===== src/rtl/issue_hazard_scoreboard_if.sv =====
// Issue-boundary interface for issue_hazard_scoreboard.
// Carries the decoded bundle from the front end and returns the issue decision.
//   squash       : pipeline flush (front end -> scoreboard)
//   id_valid     : per-way valid, contiguous from way 0
//   id_rs1/rs2   : 5-bit source registers, way i at [i*5 +: 5]
//   id_dest      : 5-bit destination register per way (0 = no write)
//   id_lat       : LAT_W-bit producer latency per way
//   issue_count  : number of leading ways issuing this cycle
//   rollback     : valid ways that must be re-presented next cycle
//   busy_regs    : per-register pending-write flags
//   stall_cycles : saturating full-stall cycle counter
interface issue_hazard_scoreboard_if #(
  parameter int WAYS     = 3,
  parameter int NUM_REGS = 32,
  parameter int LAT_W    = 3,
  parameter int PERF_W   = 16
);
  localparam int CNT_W = $clog2(WAYS + 1);

  logic                   squash;
  logic [WAYS-1:0]        id_valid;
  logic [WAYS*5-1:0]      id_rs1;
  logic [WAYS*5-1:0]      id_rs2;
  logic [WAYS*5-1:0]      id_dest;
  logic [WAYS*LAT_W-1:0]  id_lat;
  logic [CNT_W-1:0]       issue_count;
  logic [CNT_W-1:0]       rollback;
  logic [NUM_REGS-1:0]    busy_regs;
  logic [PERF_W-1:0]      stall_cycles;

  modport master (
    output squash, id_valid, id_rs1, id_rs2, id_dest, id_lat,
    input  issue_count, rollback, busy_regs, stall_cycles
  );

  modport slave (
    input  squash, id_valid, id_rs1, id_rs2, id_dest, id_lat,
    output issue_count, rollback, busy_regs, stall_cycles
  );
endinterface


===== src/rtl/issue_hazard_scoreboard.sv =====
// N-way issue hazard scoreboard at the ID/issue boundary.
// Tracks a pending-write latency countdown per architectural register and,
// each cycle, reports how many leading ways of the decoded bundle may issue
// in order. Ways that cannot issue are rolled back for re-presentation.
//   clock : rising-edge clock
//   reset : asynchronous active-high reset (clears scoreboard and perf counter)
//   sb    : slave side of issue_hazard_scoreboard_if (bundle in, decision out)
module issue_hazard_scoreboard #(
  parameter int WAYS     = 3,
  parameter int NUM_REGS = 32,
  parameter int LAT_W    = 3,
  parameter int MAX_LAT  = 6,
  parameter int PERF_W   = 16
) (
  input logic                      clock,
  input logic                      reset,
  issue_hazard_scoreboard_if.slave sb
);
  localparam int                CNT_W     = $clog2(WAYS + 1);
  localparam logic [LAT_W-1:0]  LAT_CLAMP = LAT_W'(MAX_LAT);

  logic [LAT_W-1:0]    cnt_q [NUM_REGS];
  logic [LAT_W-1:0]    cnt_d [NUM_REGS];
  logic [PERF_W-1:0]   stall_cycles_q, stall_cycles_d;
  logic [CNT_W-1:0]    valid_cnt, issue_cnt;
  logic [WAYS-1:0]     issue_mask;
  logic [NUM_REGS-1:0] busy;

  function automatic logic [LAT_W-1:0] clamp_lat(input logic [LAT_W-1:0] lat);
    return (lat > LAT_CLAMP) ? LAT_CLAMP : lat;
  endfunction

  // ---- issue decision (combinational from scoreboard and bundle) ----
  always_comb begin
    logic       in_prefix;
    logic       stop;
    logic       ok;
    logic [4:0] s1, s2, dj;
    valid_cnt  = '0;
    issue_cnt  = '0;
    issue_mask = '0;
    in_prefix  = 1'b1;
    stop       = 1'b0;
    ok         = 1'b0;
    s1         = '0;
    s2         = '0;
    dj         = '0;
    for (int i = 0; i < WAYS; i++) begin
      s1 = sb.id_rs1[i*5 +: 5];
      s2 = sb.id_rs2[i*5 +: 5];
      ok = ((s1 == 5'd0) || (cnt_q[s1] == '0)) &&
           ((s2 == 5'd0) || (cnt_q[s2] == '0));
      // No same-cycle forwarding: any earlier producer in the bundle blocks.
      for (int j = 0; j < i; j++) begin
        dj = sb.id_dest[j*5 +: 5];
        if ((dj != 5'd0) && ((dj == s1) || (dj == s2)))
          ok = 1'b0;
      end
      // Ways after the first invalid one are ignored entirely.
      if (!sb.id_valid[i])
        in_prefix = 1'b0;
      if (in_prefix) begin
        valid_cnt = valid_cnt + CNT_W'(1);
        if (!stop && ok && !sb.squash) begin
          issue_cnt     = issue_cnt + CNT_W'(1);
          issue_mask[i] = 1'b1;
        end else begin
          stop = 1'b1;
        end
      end
    end
  end

  // ---- scoreboard next state ----
  always_comb begin
    logic [4:0] dk;
    dk = '0;
    for (int r = 0; r < NUM_REGS; r++)
      cnt_d[r] = (cnt_q[r] != '0) ? cnt_q[r] - 1'b1 : '0;
    // Ascending order so the highest issued way wins on a shared dest.
    for (int k = 0; k < WAYS; k++) begin
      dk = sb.id_dest[k*5 +: 5];
      if (issue_mask[k] && (dk != 5'd0))
        cnt_d[dk] = clamp_lat(sb.id_lat[k*LAT_W +: LAT_W]);
    end
    cnt_d[0] = '0;
    if (sb.squash) begin
      for (int r = 0; r < NUM_REGS; r++)
        cnt_d[r] = '0;
    end

    stall_cycles_d = stall_cycles_q;
    if (sb.id_valid[0] && !sb.squash && (issue_cnt == '0) && (stall_cycles_q != '1))
      stall_cycles_d = stall_cycles_q + PERF_W'(1);
  end

  // ---- state registers ----
  always_ff @(posedge clock or posedge reset) begin
    if (reset) begin
      for (int r = 0; r < NUM_REGS; r++)
        cnt_q[r] <= '0;
      stall_cycles_q <= '0;
    end else begin
      for (int r = 0; r < NUM_REGS; r++)
        cnt_q[r] <= cnt_d[r];
      stall_cycles_q <= stall_cycles_d;
    end
  end

  // ---- outputs ----
  always_comb begin
    busy = '0;
    for (int r = 1; r < NUM_REGS; r++)
      busy[r] = (cnt_q[r] != '0);
  end

  assign sb.issue_count  = issue_cnt;
  assign sb.rollback     = valid_cnt - issue_cnt;
  assign sb.busy_regs    = busy;
  assign sb.stall_cycles = stall_cycles_q;
endmodule


===== src/flat_wrapper.sv =====
// flat-port wrapper written by rule: the top's interface ports become plain ports
module issue_hazard_scoreboard_flat 
#(
  parameter int WAYS     = 3,
  parameter int NUM_REGS = 32,
  parameter int LAT_W    = 3,
  parameter int MAX_LAT  = 6,
  parameter int PERF_W   = 16
)
  (clock, reset, sb_squash, sb_id_valid, sb_id_rs1, sb_id_rs2, sb_id_dest, sb_id_lat, sb_issue_count, sb_rollback, sb_busy_regs, sb_stall_cycles);
  issue_hazard_scoreboard_if #(.WAYS(WAYS), .NUM_REGS(NUM_REGS), .LAT_W(LAT_W), .PERF_W(PERF_W)) sb_i ();
  input logic clock;
  input logic reset;
  input wire logic [$bits(sb_i.squash)-1:0] sb_squash;
  input wire logic [$bits(sb_i.id_valid)-1:0] sb_id_valid;
  input wire logic [$bits(sb_i.id_rs1)-1:0] sb_id_rs1;
  input wire logic [$bits(sb_i.id_rs2)-1:0] sb_id_rs2;
  input wire logic [$bits(sb_i.id_dest)-1:0] sb_id_dest;
  input wire logic [$bits(sb_i.id_lat)-1:0] sb_id_lat;
  output wire logic [$bits(sb_i.issue_count)-1:0] sb_issue_count;
  output wire logic [$bits(sb_i.rollback)-1:0] sb_rollback;
  output wire logic [$bits(sb_i.busy_regs)-1:0] sb_busy_regs;
  output wire logic [$bits(sb_i.stall_cycles)-1:0] sb_stall_cycles;
  assign sb_i.squash = sb_squash;
  assign sb_i.id_valid = sb_id_valid;
  assign sb_i.id_rs1 = sb_id_rs1;
  assign sb_i.id_rs2 = sb_id_rs2;
  assign sb_i.id_dest = sb_id_dest;
  assign sb_i.id_lat = sb_id_lat;
  assign sb_issue_count = sb_i.issue_count;
  assign sb_rollback = sb_i.rollback;
  assign sb_busy_regs = sb_i.busy_regs;
  assign sb_stall_cycles = sb_i.stall_cycles;
  issue_hazard_scoreboard #(.WAYS(WAYS), .NUM_REGS(NUM_REGS), .LAT_W(LAT_W), .MAX_LAT(MAX_LAT), .PERF_W(PERF_W)) u_core (.clock(clock), .reset(reset), .sb(sb_i));
endmodule

===== config.mk =====
export PLATFORM = asap7
export DESIGN_NAME = issue_hazard_scoreboard_flat
export DESIGN_NICKNAME = d
export VERILOG_FILES = /design/src/rtl/issue_hazard_scoreboard_if.sv /design/src/rtl/issue_hazard_scoreboard.sv /design/src/flat_wrapper.sv
export SDC_FILE = /design/constraint.sdc
export NUM_CORES = 1
export LEC_CHECK = 0
export BUFFER_PORTS_ARGS = -buffer_cell BUFx2_ASAP7_75t_R
export CORE_MARGIN = 2.5
export CORE_UTILIZATION = 25
export CORNER = TC
export CTS_CLUSTER_SIZE = 12
export DETAILED_ROUTE_END_ITERATION = 10
export PLACE_DENSITY = 0.54
export SLEW_MARGIN = 5
export SYNTH_ARGS = -nofsm -noshare
export SYNTH_HDL_FRONTEND = slang
export SYNTH_SLANG_ARGS = --single-unit

===== constraint.sdc =====
# times in ps, capacitances in fF
create_clock -name clock -period 610 [get_ports clock]
set_input_delay 91.5 -clock clock [delete_from_list [all_inputs] [get_ports clock]]
set_output_delay 91.5 -clock clock [all_outputs]
set_load 10 [all_outputs]

===== asap7_excerpts/config.mk =====
# Excerpt of asap7/config.mk
# The design's config.mk overrides what is set with ?=.
export DONT_USE_CELLS          = *x1p*_ASAP7* *xp*_ASAP7*
export DONT_USE_CELLS          += SDF* ICG*
export IO_PLACER_H             ?= M4
export IO_PLACER_V             ?= M5
export MIN_ROUTING_LAYER       ?= M2
export MIN_CLK_ROUTING_LAYER   ?= M4
export MAX_ROUTING_LAYER       ?= M7

===== asap7_excerpts/tech.lef =====
# Excerpt of asap7/lef/asap7_tech_1x_201209.lef
LAYER M1
  TYPE ROUTING ;
  DIRECTION VERTICAL ;
  PITCH 0.036 ;
  WIDTH 0.018 ;
END M1
LAYER M2
  TYPE ROUTING ;
  DIRECTION HORIZONTAL ;
  WIDTH 0.018 ;
  PITCH 0.045 0.036 ;
END M2
LAYER M3
  TYPE ROUTING ;
  DIRECTION VERTICAL ;
  PITCH 0.036 ;
  WIDTH 0.018 ;
END M3
LAYER M4
  TYPE ROUTING ;
  DIRECTION HORIZONTAL ;
  PITCH 0.048 ;
  WIDTH 0.024 ;
END M4
LAYER M5
  TYPE ROUTING ;
  DIRECTION VERTICAL ;
  PITCH 0.048 ;
  WIDTH 0.024 ;
END M5
LAYER M6
  TYPE ROUTING ;
  DIRECTION HORIZONTAL ;
  PITCH 0.064 ;
  WIDTH 0.032 ;
END M6
LAYER M7
  TYPE ROUTING ;
  DIRECTION VERTICAL ;
  PITCH 0.064 ;
  WIDTH 0.032 ;
  TYPE ROUTING ;
  DIRECTION VERTICAL ;
END M7
# Excerpt of asap7/lef/asap7sc7p5t_28_R_1x_220121a.lef
SITE asap7sc7p5t
  CLASS CORE ;
  SIZE 0.054 BY 0.270 ;
END asap7sc7p5t

===== asap7_excerpts/setRC.tcl =====
# Excerpt of asap7/setRC.tcl
# Resistance in kohm and capacitance in fF, per um of wire. Final timing uses extracted values instead.
set_layer_rc -layer M2 -resistance 4.62311E-02 -capacitance 1.84542E-01
set_layer_rc -layer M3 -resistance 3.63251E-02 -capacitance 1.53955E-01
set_layer_rc -layer M4 -resistance 2.03083E-02 -capacitance 1.89434E-01
set_layer_rc -layer M5 -resistance 1.93005E-02 -capacitance 1.71593E-01
set_layer_rc -layer M6 -resistance 1.18619E-02 -capacitance 1.76146E-01
set_layer_rc -layer M7 -resistance 1.25311E-02 -capacitance 1.47030E-01
set_wire_rc -signal -resistance 3.23151E-02 -capacitance 1.73323E-01
set_wire_rc -clock -resistance 5.13971E-02 -capacitance 1.44549E-01

===== asap7_excerpts/cells.lib =====
/* Excerpt of the cell library that the flow read, with its values unchanged. It holds, for a
   selection of cell families, the type with the most instances after synthesis. It also covers part
   of the worst setup path after layout. Some of that path's arcs have their delay table, in full.
   All files have the units and conditions of the first. Everything else is left out. */
/* asap7/lib/NLDM/asap7sc7p5t_AO_RVT_TT_nldm_211120.lib.gz */
library (asap7sc7p5t_AO_RVT_TT_nldm_211120) {
  delay_model : table_lookup;
  capacitive_load_unit (1,ff);
  leakage_power_unit : "1pW";
  time_unit : "1ps";
  voltage_unit : "1V";
  input_threshold_pct_fall : 50;
  input_threshold_pct_rise : 50;
  nom_temperature : 25;
  nom_voltage : 0.7;
  output_threshold_pct_fall : 50;
  output_threshold_pct_rise : 50;
  slew_lower_threshold_pct_fall : 10;
  slew_lower_threshold_pct_rise : 10;
  slew_upper_threshold_pct_fall : 90;
  slew_upper_threshold_pct_rise : 90;
  operating_conditions (PVT_0P7V_25C) {
    process : 1;
    temperature : 25;
    voltage : 0.7;
  }
  cell (AO21x1_ASAP7_75t_R) {
    area : 0.08748;
    leakage_power () {
      value : 121.333;
    }
    pin (Y) {
      direction : output;
      function : "(A1 * A2) + (B)";
    }
    pin (A1) {
      direction : input;
      capacitance : 0.556025;
    }
    pin (A2) {
      direction : input;
      capacitance : 0.57002;
    }
    pin (B) {
      direction : input;
      capacitance : 0.570737;
    }
  }
}
/* asap7/lib/NLDM/asap7sc7p5t_INVBUF_RVT_TT_nldm_220122.lib.gz */
library (asap7sc7p5t_INVBUF_RVT_TT_nldm_211120) {
  lu_table_template (delay_template_7x7_x1) {
    variable_1 : input_net_transition;
    variable_2 : total_output_net_capacitance;
  }
  cell (BUFx2_ASAP7_75t_R) {
    area : 0.0729;
    leakage_power () {
      value : 136.426;
    }
    pin (Y) {
      direction : output;
      function : "A";
    }
    pin (A) {
      direction : input;
      capacitance : 0.534279;
    }
  }
  cell (BUFx3_ASAP7_75t_R) {
    area : 0.08748;
    pin (Y) {
      direction : output;
      function : "A";
      timing () {
        related_pin : "A";
        timing_sense : positive_unate;
        timing_type : combinational;
        cell_rise (delay_template_7x7_x1) {
          index_1 ("5, 10, 20, 40, 80, 160, 320");
          index_2 ("1.44, 2.88, 5.76, 11.52, 23.04, 46.08, 92.16");
          values ( \
            "15.3359, 17.743, 21.9643, 29.8402, 45.2127, 75.7325, 136.685", \
            "17.108, 19.5031, 23.7218, 31.6066, 46.9681, 77.5072, 138.462", \
            "20.3993, 22.7706, 26.961, 34.7612, 50.1283, 80.6707, 141.619", \
            "25.6271, 28.069, 32.3295, 40.228, 55.5787, 85.9752, 146.954", \
            "32.6833, 35.2581, 39.5581, 47.4627, 62.842, 93.3083, 154.336", \
            "41.9449, 44.8229, 49.3642, 57.2867, 72.6131, 103.187, 164.469", \
            "53.6869, 56.99, 62.0785, 70.2437, 85.4655, 115.86, 176.886" \
          );
        }
      }
    }
    pin (A) {
      direction : input;
      capacitance : 0.62959;
    }
  }
  cell (INVx1_ASAP7_75t_R) {
    area : 0.04374;
    leakage_power () {
      value : 51.1588;
    }
    pin (Y) {
      direction : output;
      function : "!A";
    }
    pin (A) {
      direction : input;
      capacitance : 0.619928;
    }
  }
}
/* asap7/lib/NLDM/asap7sc7p5t_OA_RVT_TT_nldm_211120.lib.gz */
library (asap7sc7p5t_OA_RVT_TT_nldm_211120) {
  lu_table_template (delay_template_7x7_x1) {
    variable_1 : input_net_transition;
    variable_2 : total_output_net_capacitance;
  }
  cell (OA21x2_ASAP7_75t_R) {
    area : 0.10206;
    pin (Y) {
      direction : output;
      function : "(A1 * B) + (A2 * B)";
      timing () {
        related_pin : "A1";
        timing_sense : positive_unate;
        timing_type : combinational;
        cell_fall (delay_template_7x7_x1) {
          index_1 ("5, 10, 20, 40, 80, 160, 320");
          index_2 ("1.44, 2.88, 5.76, 11.52, 23.04, 46.08, 92.16");
          values ( \
            "23.8591, 27.3456, 33.0815, 43.1277, 62.1637, 99.7438, 174.61", \
            "25.1168, 28.5936, 34.3381, 44.4101, 63.4601, 101.034, 175.903", \
            "27.6404, 31.1131, 36.8611, 46.9376, 66.0017, 103.549, 178.44", \
            "32.2388, 35.7356, 41.5246, 51.5884, 70.4543, 108.009, 182.874", \
            "39.1001, 42.8197, 48.804, 59.0562, 78.017, 115.582, 190.418", \
            "49.133, 53.105, 59.41, 69.9982, 89.3092, 126.96, 201.885", \
            "63.2581, 67.6833, 74.4906, 85.5832, 104.962, 142.539, 217.486" \
          );
        }
      }
    }
    pin (A1) {
      direction : input;
      capacitance : 0.554684;
    }
    pin (A2) {
      direction : input;
      capacitance : 0.584891;
    }
    pin (B) {
      direction : input;
      capacitance : 0.572654;
    }
  }
}
/* asap7/lib/NLDM/asap7sc7p5t_SIMPLE_RVT_TT_nldm_211120.lib.gz */
library (asap7sc7p5t_SIMPLE_RVT_TT_nldm_211120) {
  cell (AND3x1_ASAP7_75t_R) {
    area : 0.08748;
    leakage_power () {
      value : 100.76;
    }
    pin (Y) {
      direction : output;
      function : "(A * B * C)";
    }
    pin (A) {
      direction : input;
      capacitance : 0.589755;
    }
    pin (B) {
      direction : input;
      capacitance : 0.553015;
    }
    pin (C) {
      direction : input;
      capacitance : 0.55229;
    }
  }
  cell (OR4x1_ASAP7_75t_R) {
    area : 0.10206;
    leakage_power () {
      value : 88.8269;
    }
    pin (Y) {
      direction : output;
      function : "(A) + (B) + (C) + (D)";
    }
    pin (A) {
      direction : input;
      capacitance : 0.596175;
    }
    pin (B) {
      direction : input;
      capacitance : 0.551855;
    }
    pin (C) {
      direction : input;
      capacitance : 0.547777;
    }
    pin (D) {
      direction : input;
      capacitance : 0.567232;
    }
  }
}

### The excerpt's cells in the synthesized netlist

Instances and area
* BUFx2: number 181, total area 13.195 sq um
* INVx1: number 157, total area 6.867 sq um
* OR4x1: number 154, total area 15.717 sq um
* AO21x1: number 143, total area 12.510 sq um
* AND3x1: number 111, total area 9.710 sq um
* OA21x2: number 97, total area 9.900 sq um
* BUFx3: number 11, total area 0.962 sq um
* types not in the excerpt (39): number 1031, total area 144.852 sq um
* all cells: number 1885, total area 213.714 sq um

### Slew, load and delay along the final worst setup path

Extracted parasitics: loads include the wires, and delays are computed at the effective capacitance, not at the whole load.

* path kind: flip-flop to output port
* clock arrival at the launching flip-flop: 63.7 ps

Arc by arc
* DFFASRHQNx1: pins CLK->QN, edge in and out rise->rise, wire delay to the input 0.0 ps, slew at the input 21.8 ps, load 7.02 fF, arc delay 89.6 ps, output arrival 153.3 ps
* AND3x1: pins A->Y, edge in and out rise->rise, wire delay to the input 1.1 ps, slew at the input 76.2 ps, load 1.70 fF, arc delay 41.9 ps, output arrival 196.3 ps
* INVx1: pins A->Y, edge in and out rise->fall, wire delay to the input 0.0 ps, slew at the input 22.4 ps, load 3.47 fF, arc delay 20.7 ps, output arrival 217.1 ps
* AND3x1: pins C->Y, edge in and out fall->fall, wire delay to the input 0.8 ps, slew at the input 28.8 ps, load 0.61 fF, arc delay 22.5 ps, output arrival 240.3 ps
* OR4x1: pins C->Y, edge in and out fall->fall, wire delay to the input 0.0 ps, slew at the input 8.8 ps, load 1.73 fF, arc delay 42.1 ps, output arrival 282.4 ps
* AO221x1: pins B1->Y, edge in and out fall->fall, wire delay to the input 0.1 ps, slew at the input 21.7 ps, load 0.59 fF, arc delay 30.6 ps, output arrival 313.2 ps
* OA31x2: pins B1->Y, edge in and out fall->fall, wire delay to the input 0.0 ps, slew at the input 11.1 ps, load 3.73 fF, arc delay 34.1 ps, output arrival 347.3 ps
* OA21x2: pins A1->Y, edge in and out fall->fall, wire delay to the input 1.2 ps, slew at the input 22.7 ps, load 1.82 fF, arc delay 29.1 ps, output arrival 377.6 ps
* AOI211x1: pins B->Y, edge in and out fall->rise, wire delay to the input 0.1 ps, slew at the input 13.1 ps, load 2.02 fF, arc delay 22.5 ps, output arrival 400.3 ps
* NOR2x1: pins A->Y, edge in and out rise->fall, wire delay to the input 0.3 ps, slew at the input 35.7 ps, load 5.10 fF, arc delay 33.5 ps, output arrival 434.1 ps
* XOR2x2: pins A->Y, edge in and out fall->rise, wire delay to the input 1.7 ps, slew at the input 45.2 ps, load 0.73 fF, arc delay 41.3 ps, output arrival 477.1 ps
* BUFx3: pins A->Y, edge in and out rise->rise, wire delay to the input 0.1 ps, slew at the input 10.2 ps, load 10.30 fF, arc delay 29.2 ps, output arrival 506.4 ps

* data arrival time: 507.8 ps
* required time: 518.5 ps
* path slack: 10.7 ps

==> flow_summary.json <==
{
  "run_status": "completed",
  "firstDrtPassIters": 4,
  "synth_flop_cell": "DFFASRHQNx1",
  "cts_tree": "built",
  "p_seq_share_pct": 25.2,
  "p_leak_uw": 0.210,
  "netlist_instances": 1885,
  "synth_top_cell_by_area": "DFFASRHQNx1",
  "cp.required_ps": 519,
  "dp_hpwl_mm": 6.81,
  "total_power_uw": 568,
  "drive_gt1_share_pct": 29.7,
  "dieWidth_um": 34.2,
  "path_clk_slew_ps": 26,
  "yosysSeqAreaShare_pct": 19.3,
  "synth-async-reset-ratio_pct": 100,
  "max-vdd-ir-drop_v": 0.00127,
  "htree_num_levels": 3,
  "synth-compound-area-share_pct": 29.7,
  "synth_warnings": 1,
  "worstSetupPathType": "reg2out",
  "viasPerCell": 9.59,
  "hold_viol_final": 0,
  "antenna_cells": 0,
  "synth_cell_types": 46,
  "area_growth_pct": 10.5,
  "cpPeakStageDelay_ps": 90,
  "netlist_area_sq_um": 214,
  "place_inst": 2263,
  "skew_ps": 5.61,
  "clkSinkCount": 109,
  "num_rows": 107,
  "switching_share_pct": 50.2,
  "powerDensity_nw_per_um2": 2410,
  "drt_wl_total_mm": 9.51,
  "final_core_util_pct": 28.0,
  "setup_viol": 0,
  "coreArea_sq_um": 842,
  "worstSetupEndpointType": "primary output",
  "intPower_uw": 283,
  "holdBufCountCts": 0,
  "synthTopCellsByCount": "BUFx2 (181), INVx1 (157), OR4x1 (154)",
  "slowest_stage": "DFFASRHQNx1",
  "worstPathArrival_ps": 508,
  "period_share_pct": 98.3,
  "worst_pin_slew_ps": 271,
  "postSynthAreaPerCell_sq_um": 0.113,
  "cts_buffer_depth": 2,
  "yosys.area.top_type_share_pct": 19.3,
  "io-pin-count": 112,
  "grt_overflow": 0,
  "cpMostUsedCell": "AND3x1",
  "ant_nets": 0,
  "drc": 0,
  "start_kind": "flop",
  "clock_latency_ps": 64,
  "power_switching_uw": 285,
  "synth_xor_area_share_pct": 3.23,
  "period_needed_ps": 599,
  "pwr-share-clk_pct": 26.9,
  "grtUsageTotal_pct": 9.16,
  "m4WireLength_mm": 1.48,
  "grt_pass1_wl_mm": 12.9,
  "cts_root_buffer": "BUFx8",
  "crit_chain": "AND3x1 -> INVx1 -> AND3x1 -> OR4x1 -> AO221x1 -> OA31x2 -> OA21x2 -> AOI211x1 -> NOR2x1 -> XOR2x2 -> BUFx3",
  "grt_max_degree": 90,
  "slew_viol_final": 0,
  "globalplace.congestion": 0.643,
  "die_area_sq_um": 1170,
  "port_buffers": 110,
  "grt_pass1_vias": 18611,
  "die_h_um": 34.2,
  "maxCapViolations": 0,
  "routedLengthm2_mm": 3.03,
  "wl_per_cell_um": 4.09,
  "synth-simple-area-share_pct": 37.3,
  "relSlewSlack_pct": 15.4,
  "vias": 22292,
  "initial_core_util_pct": 25.4,
  "crit_fanout": 7,
  "synth_most_common_cell": "BUFx2",
  "cts_buffers": 9,
  "max_freq_mhz": 1670,
  "fin_tns_setup_ps": 0,
  "final_cells": 2324,
  "routed-wl-m3_mm": 4.33,
  "synth_comb_area_leader": "simple AND/OR/NAND/NOR gates",
  "combPwrFrac_pct": 47.9,
  "fin_hold_ws_ps": 39.3,
  "synth-adder-area-share_pct": 0,
  "first_iter_violations": 558,
  "nets": 2111,
  "ys_ff_latch": 109,
  "min_path_type": "in2async",
  "synth.top_cells.by_area": "DFFASRHQNx1 (19%), OR4x1 (7.4%), BUFx2 (6.2%)"
}
worst max-delay path: cells and delay by family (launching register included):
family                 cells  cell delay, ps
AND/OR/NAND/NOR            4             140
flip-flops                 1              90
buffers and inverters      2              50
XOR/XNOR                   1              41
AO/OA/AOI/OAI              4             116
logic make-up after synthesis:
| kind of cell | after synthesis |
|---|---|
| AND/OR/NAND/NOR | 825 |
| AO/OA/AOI/OAI | 547 |
| buffers and inverters | 359 |
| flip-flops | 109 |
| XOR/XNOR | 43 |
| other | 2 |
sequential cells by signal (all words and copies together) (netlist names):
register and flops:
u_core.cnt_q 93, u_core.sb.stall_cycles 16
through the flow:
step	worst slack (ps)	instance area [sq um]
floorplan	36.1	218
global route	-1.82	236
finish	10.7	236
detailed placement	17.7	228
CTS	0.259	233
global placement	18.2	228
power by group through the flow:
stage	Combinational [uW]	Clock [uW]	Sequential (uW)
after global placement	262	0	147
after detailed placement	264	0	147
final	272	153	143
after CTS	265	153	143
after floorplan	206	0	145
after global routing	277	160	143
area by class of cell:
cell class                 instances  area [sq um]
multi-input combinational       1415           150
tie                              110          4.81
inverter                         161          7.19
timing repair buffer             245          21.9
fill                            3895           606
clock buffer                      10          1.78
clock inverter                     6         0.875
sequential                       109          41.3
tap                              268          7.81
per-layer routing:
metal	up-vias	part of all wire [%]	GRT usage (%)
M7	-	0.20	0.160
M6	4	0.31	0.176
M5	24	6.5	4.02
M4	358	16	4.31
M3	2365	46	17.7
M2	12168	32	18.6
M1	7373	-	-
cells in the final DEF (no fill, tap or decap), drive strengths merged, types with 2 or more instances in the layout:
| cell | netlist | layout |
|---|---|---|
| AOI211 | 31 | 31 |
| AO211 | 8 | 8 |
| AND5 | 61 | 61 |
| OR3 | 130 | 130 |
| DFFASRHQN | 109 | 109 |
| INV | 161 | 166 |
| BUF | 198 | 255 |
| OR5 | 29 | 29 |
| OAI21 | 74 | 74 |
| AO22 | 12 | 12 |
| AND2 | 56 | 56 |
| XOR2 | 11 | 11 |
| OR4 | 154 | 154 |
| OA221 | 5 | 5 |
| OAI22 | 7 | 7 |
| AO33 | 2 | 2 |
| AO31 | 2 | 2 |
| AO32 | 28 | 28 |
| AOI21 | 30 | 30 |
| NOR2 | 39 | 39 |
| OA211 | 80 | 80 |
| AOI221 | 3 | 3 |
| NAND2 | 101 | 101 |
| OA31 | 5 | 5 |
| NAND3 | 8 | 8 |
| AO21 | 143 | 143 |
| AND3 | 112 | 112 |
| NOR3 | 4 | 4 |
| OA33 | 2 | 2 |
| AO221 | 16 | 16 |
| XNOR2 | 32 | 32 |
| TIEHI | 1 | 109 |
| AND4 | 106 | 106 |
| OA21 | 97 | 97 |
| OR2 | 25 | 25 |
timing repair:
action | 4_1_cts | 5_1_grt
setup buffers | 14 | 30
endpoints found under the setup margin | 3 | 3
pin swaps | 0 | 4
resized for setup | 12 | 10
final timing paths:
path / from / to / cells past startpoint / slack (ps)
min in group clock: u_core.sb.stall_cycles[15]$_DFFE_PP0P_ / u_core.sb.stall_cycles[15]$_DFFE_PP0P_ / 1 / 59
worst min-delay path: reset / u_core.cnt_q[13]$_DFF_PP0_ / 2 / 39
worst max register to register: u_core.cnt_q[31]$_DFF_PP0_ / u_core.cnt_q[82]$_DFF_PP0_ / 11 / 52
max in group asynchronous: reset / u_core.sb.stall_cycles[14]$_DFFE_PP0P_ / 4 / 394
worst max-delay path: u_core.cnt_q[51]$_DFF_PP0_ / sb_rollback[0] / 11 / 11
worst min register to register: u_core.sb.stall_cycles[15]$_DFFE_PP0P_ / u_core.sb.stall_cycles[15]$_DFFE_PP0P_ / 1 / 59
Note: power is estimated with default switching activity, not from simulation.
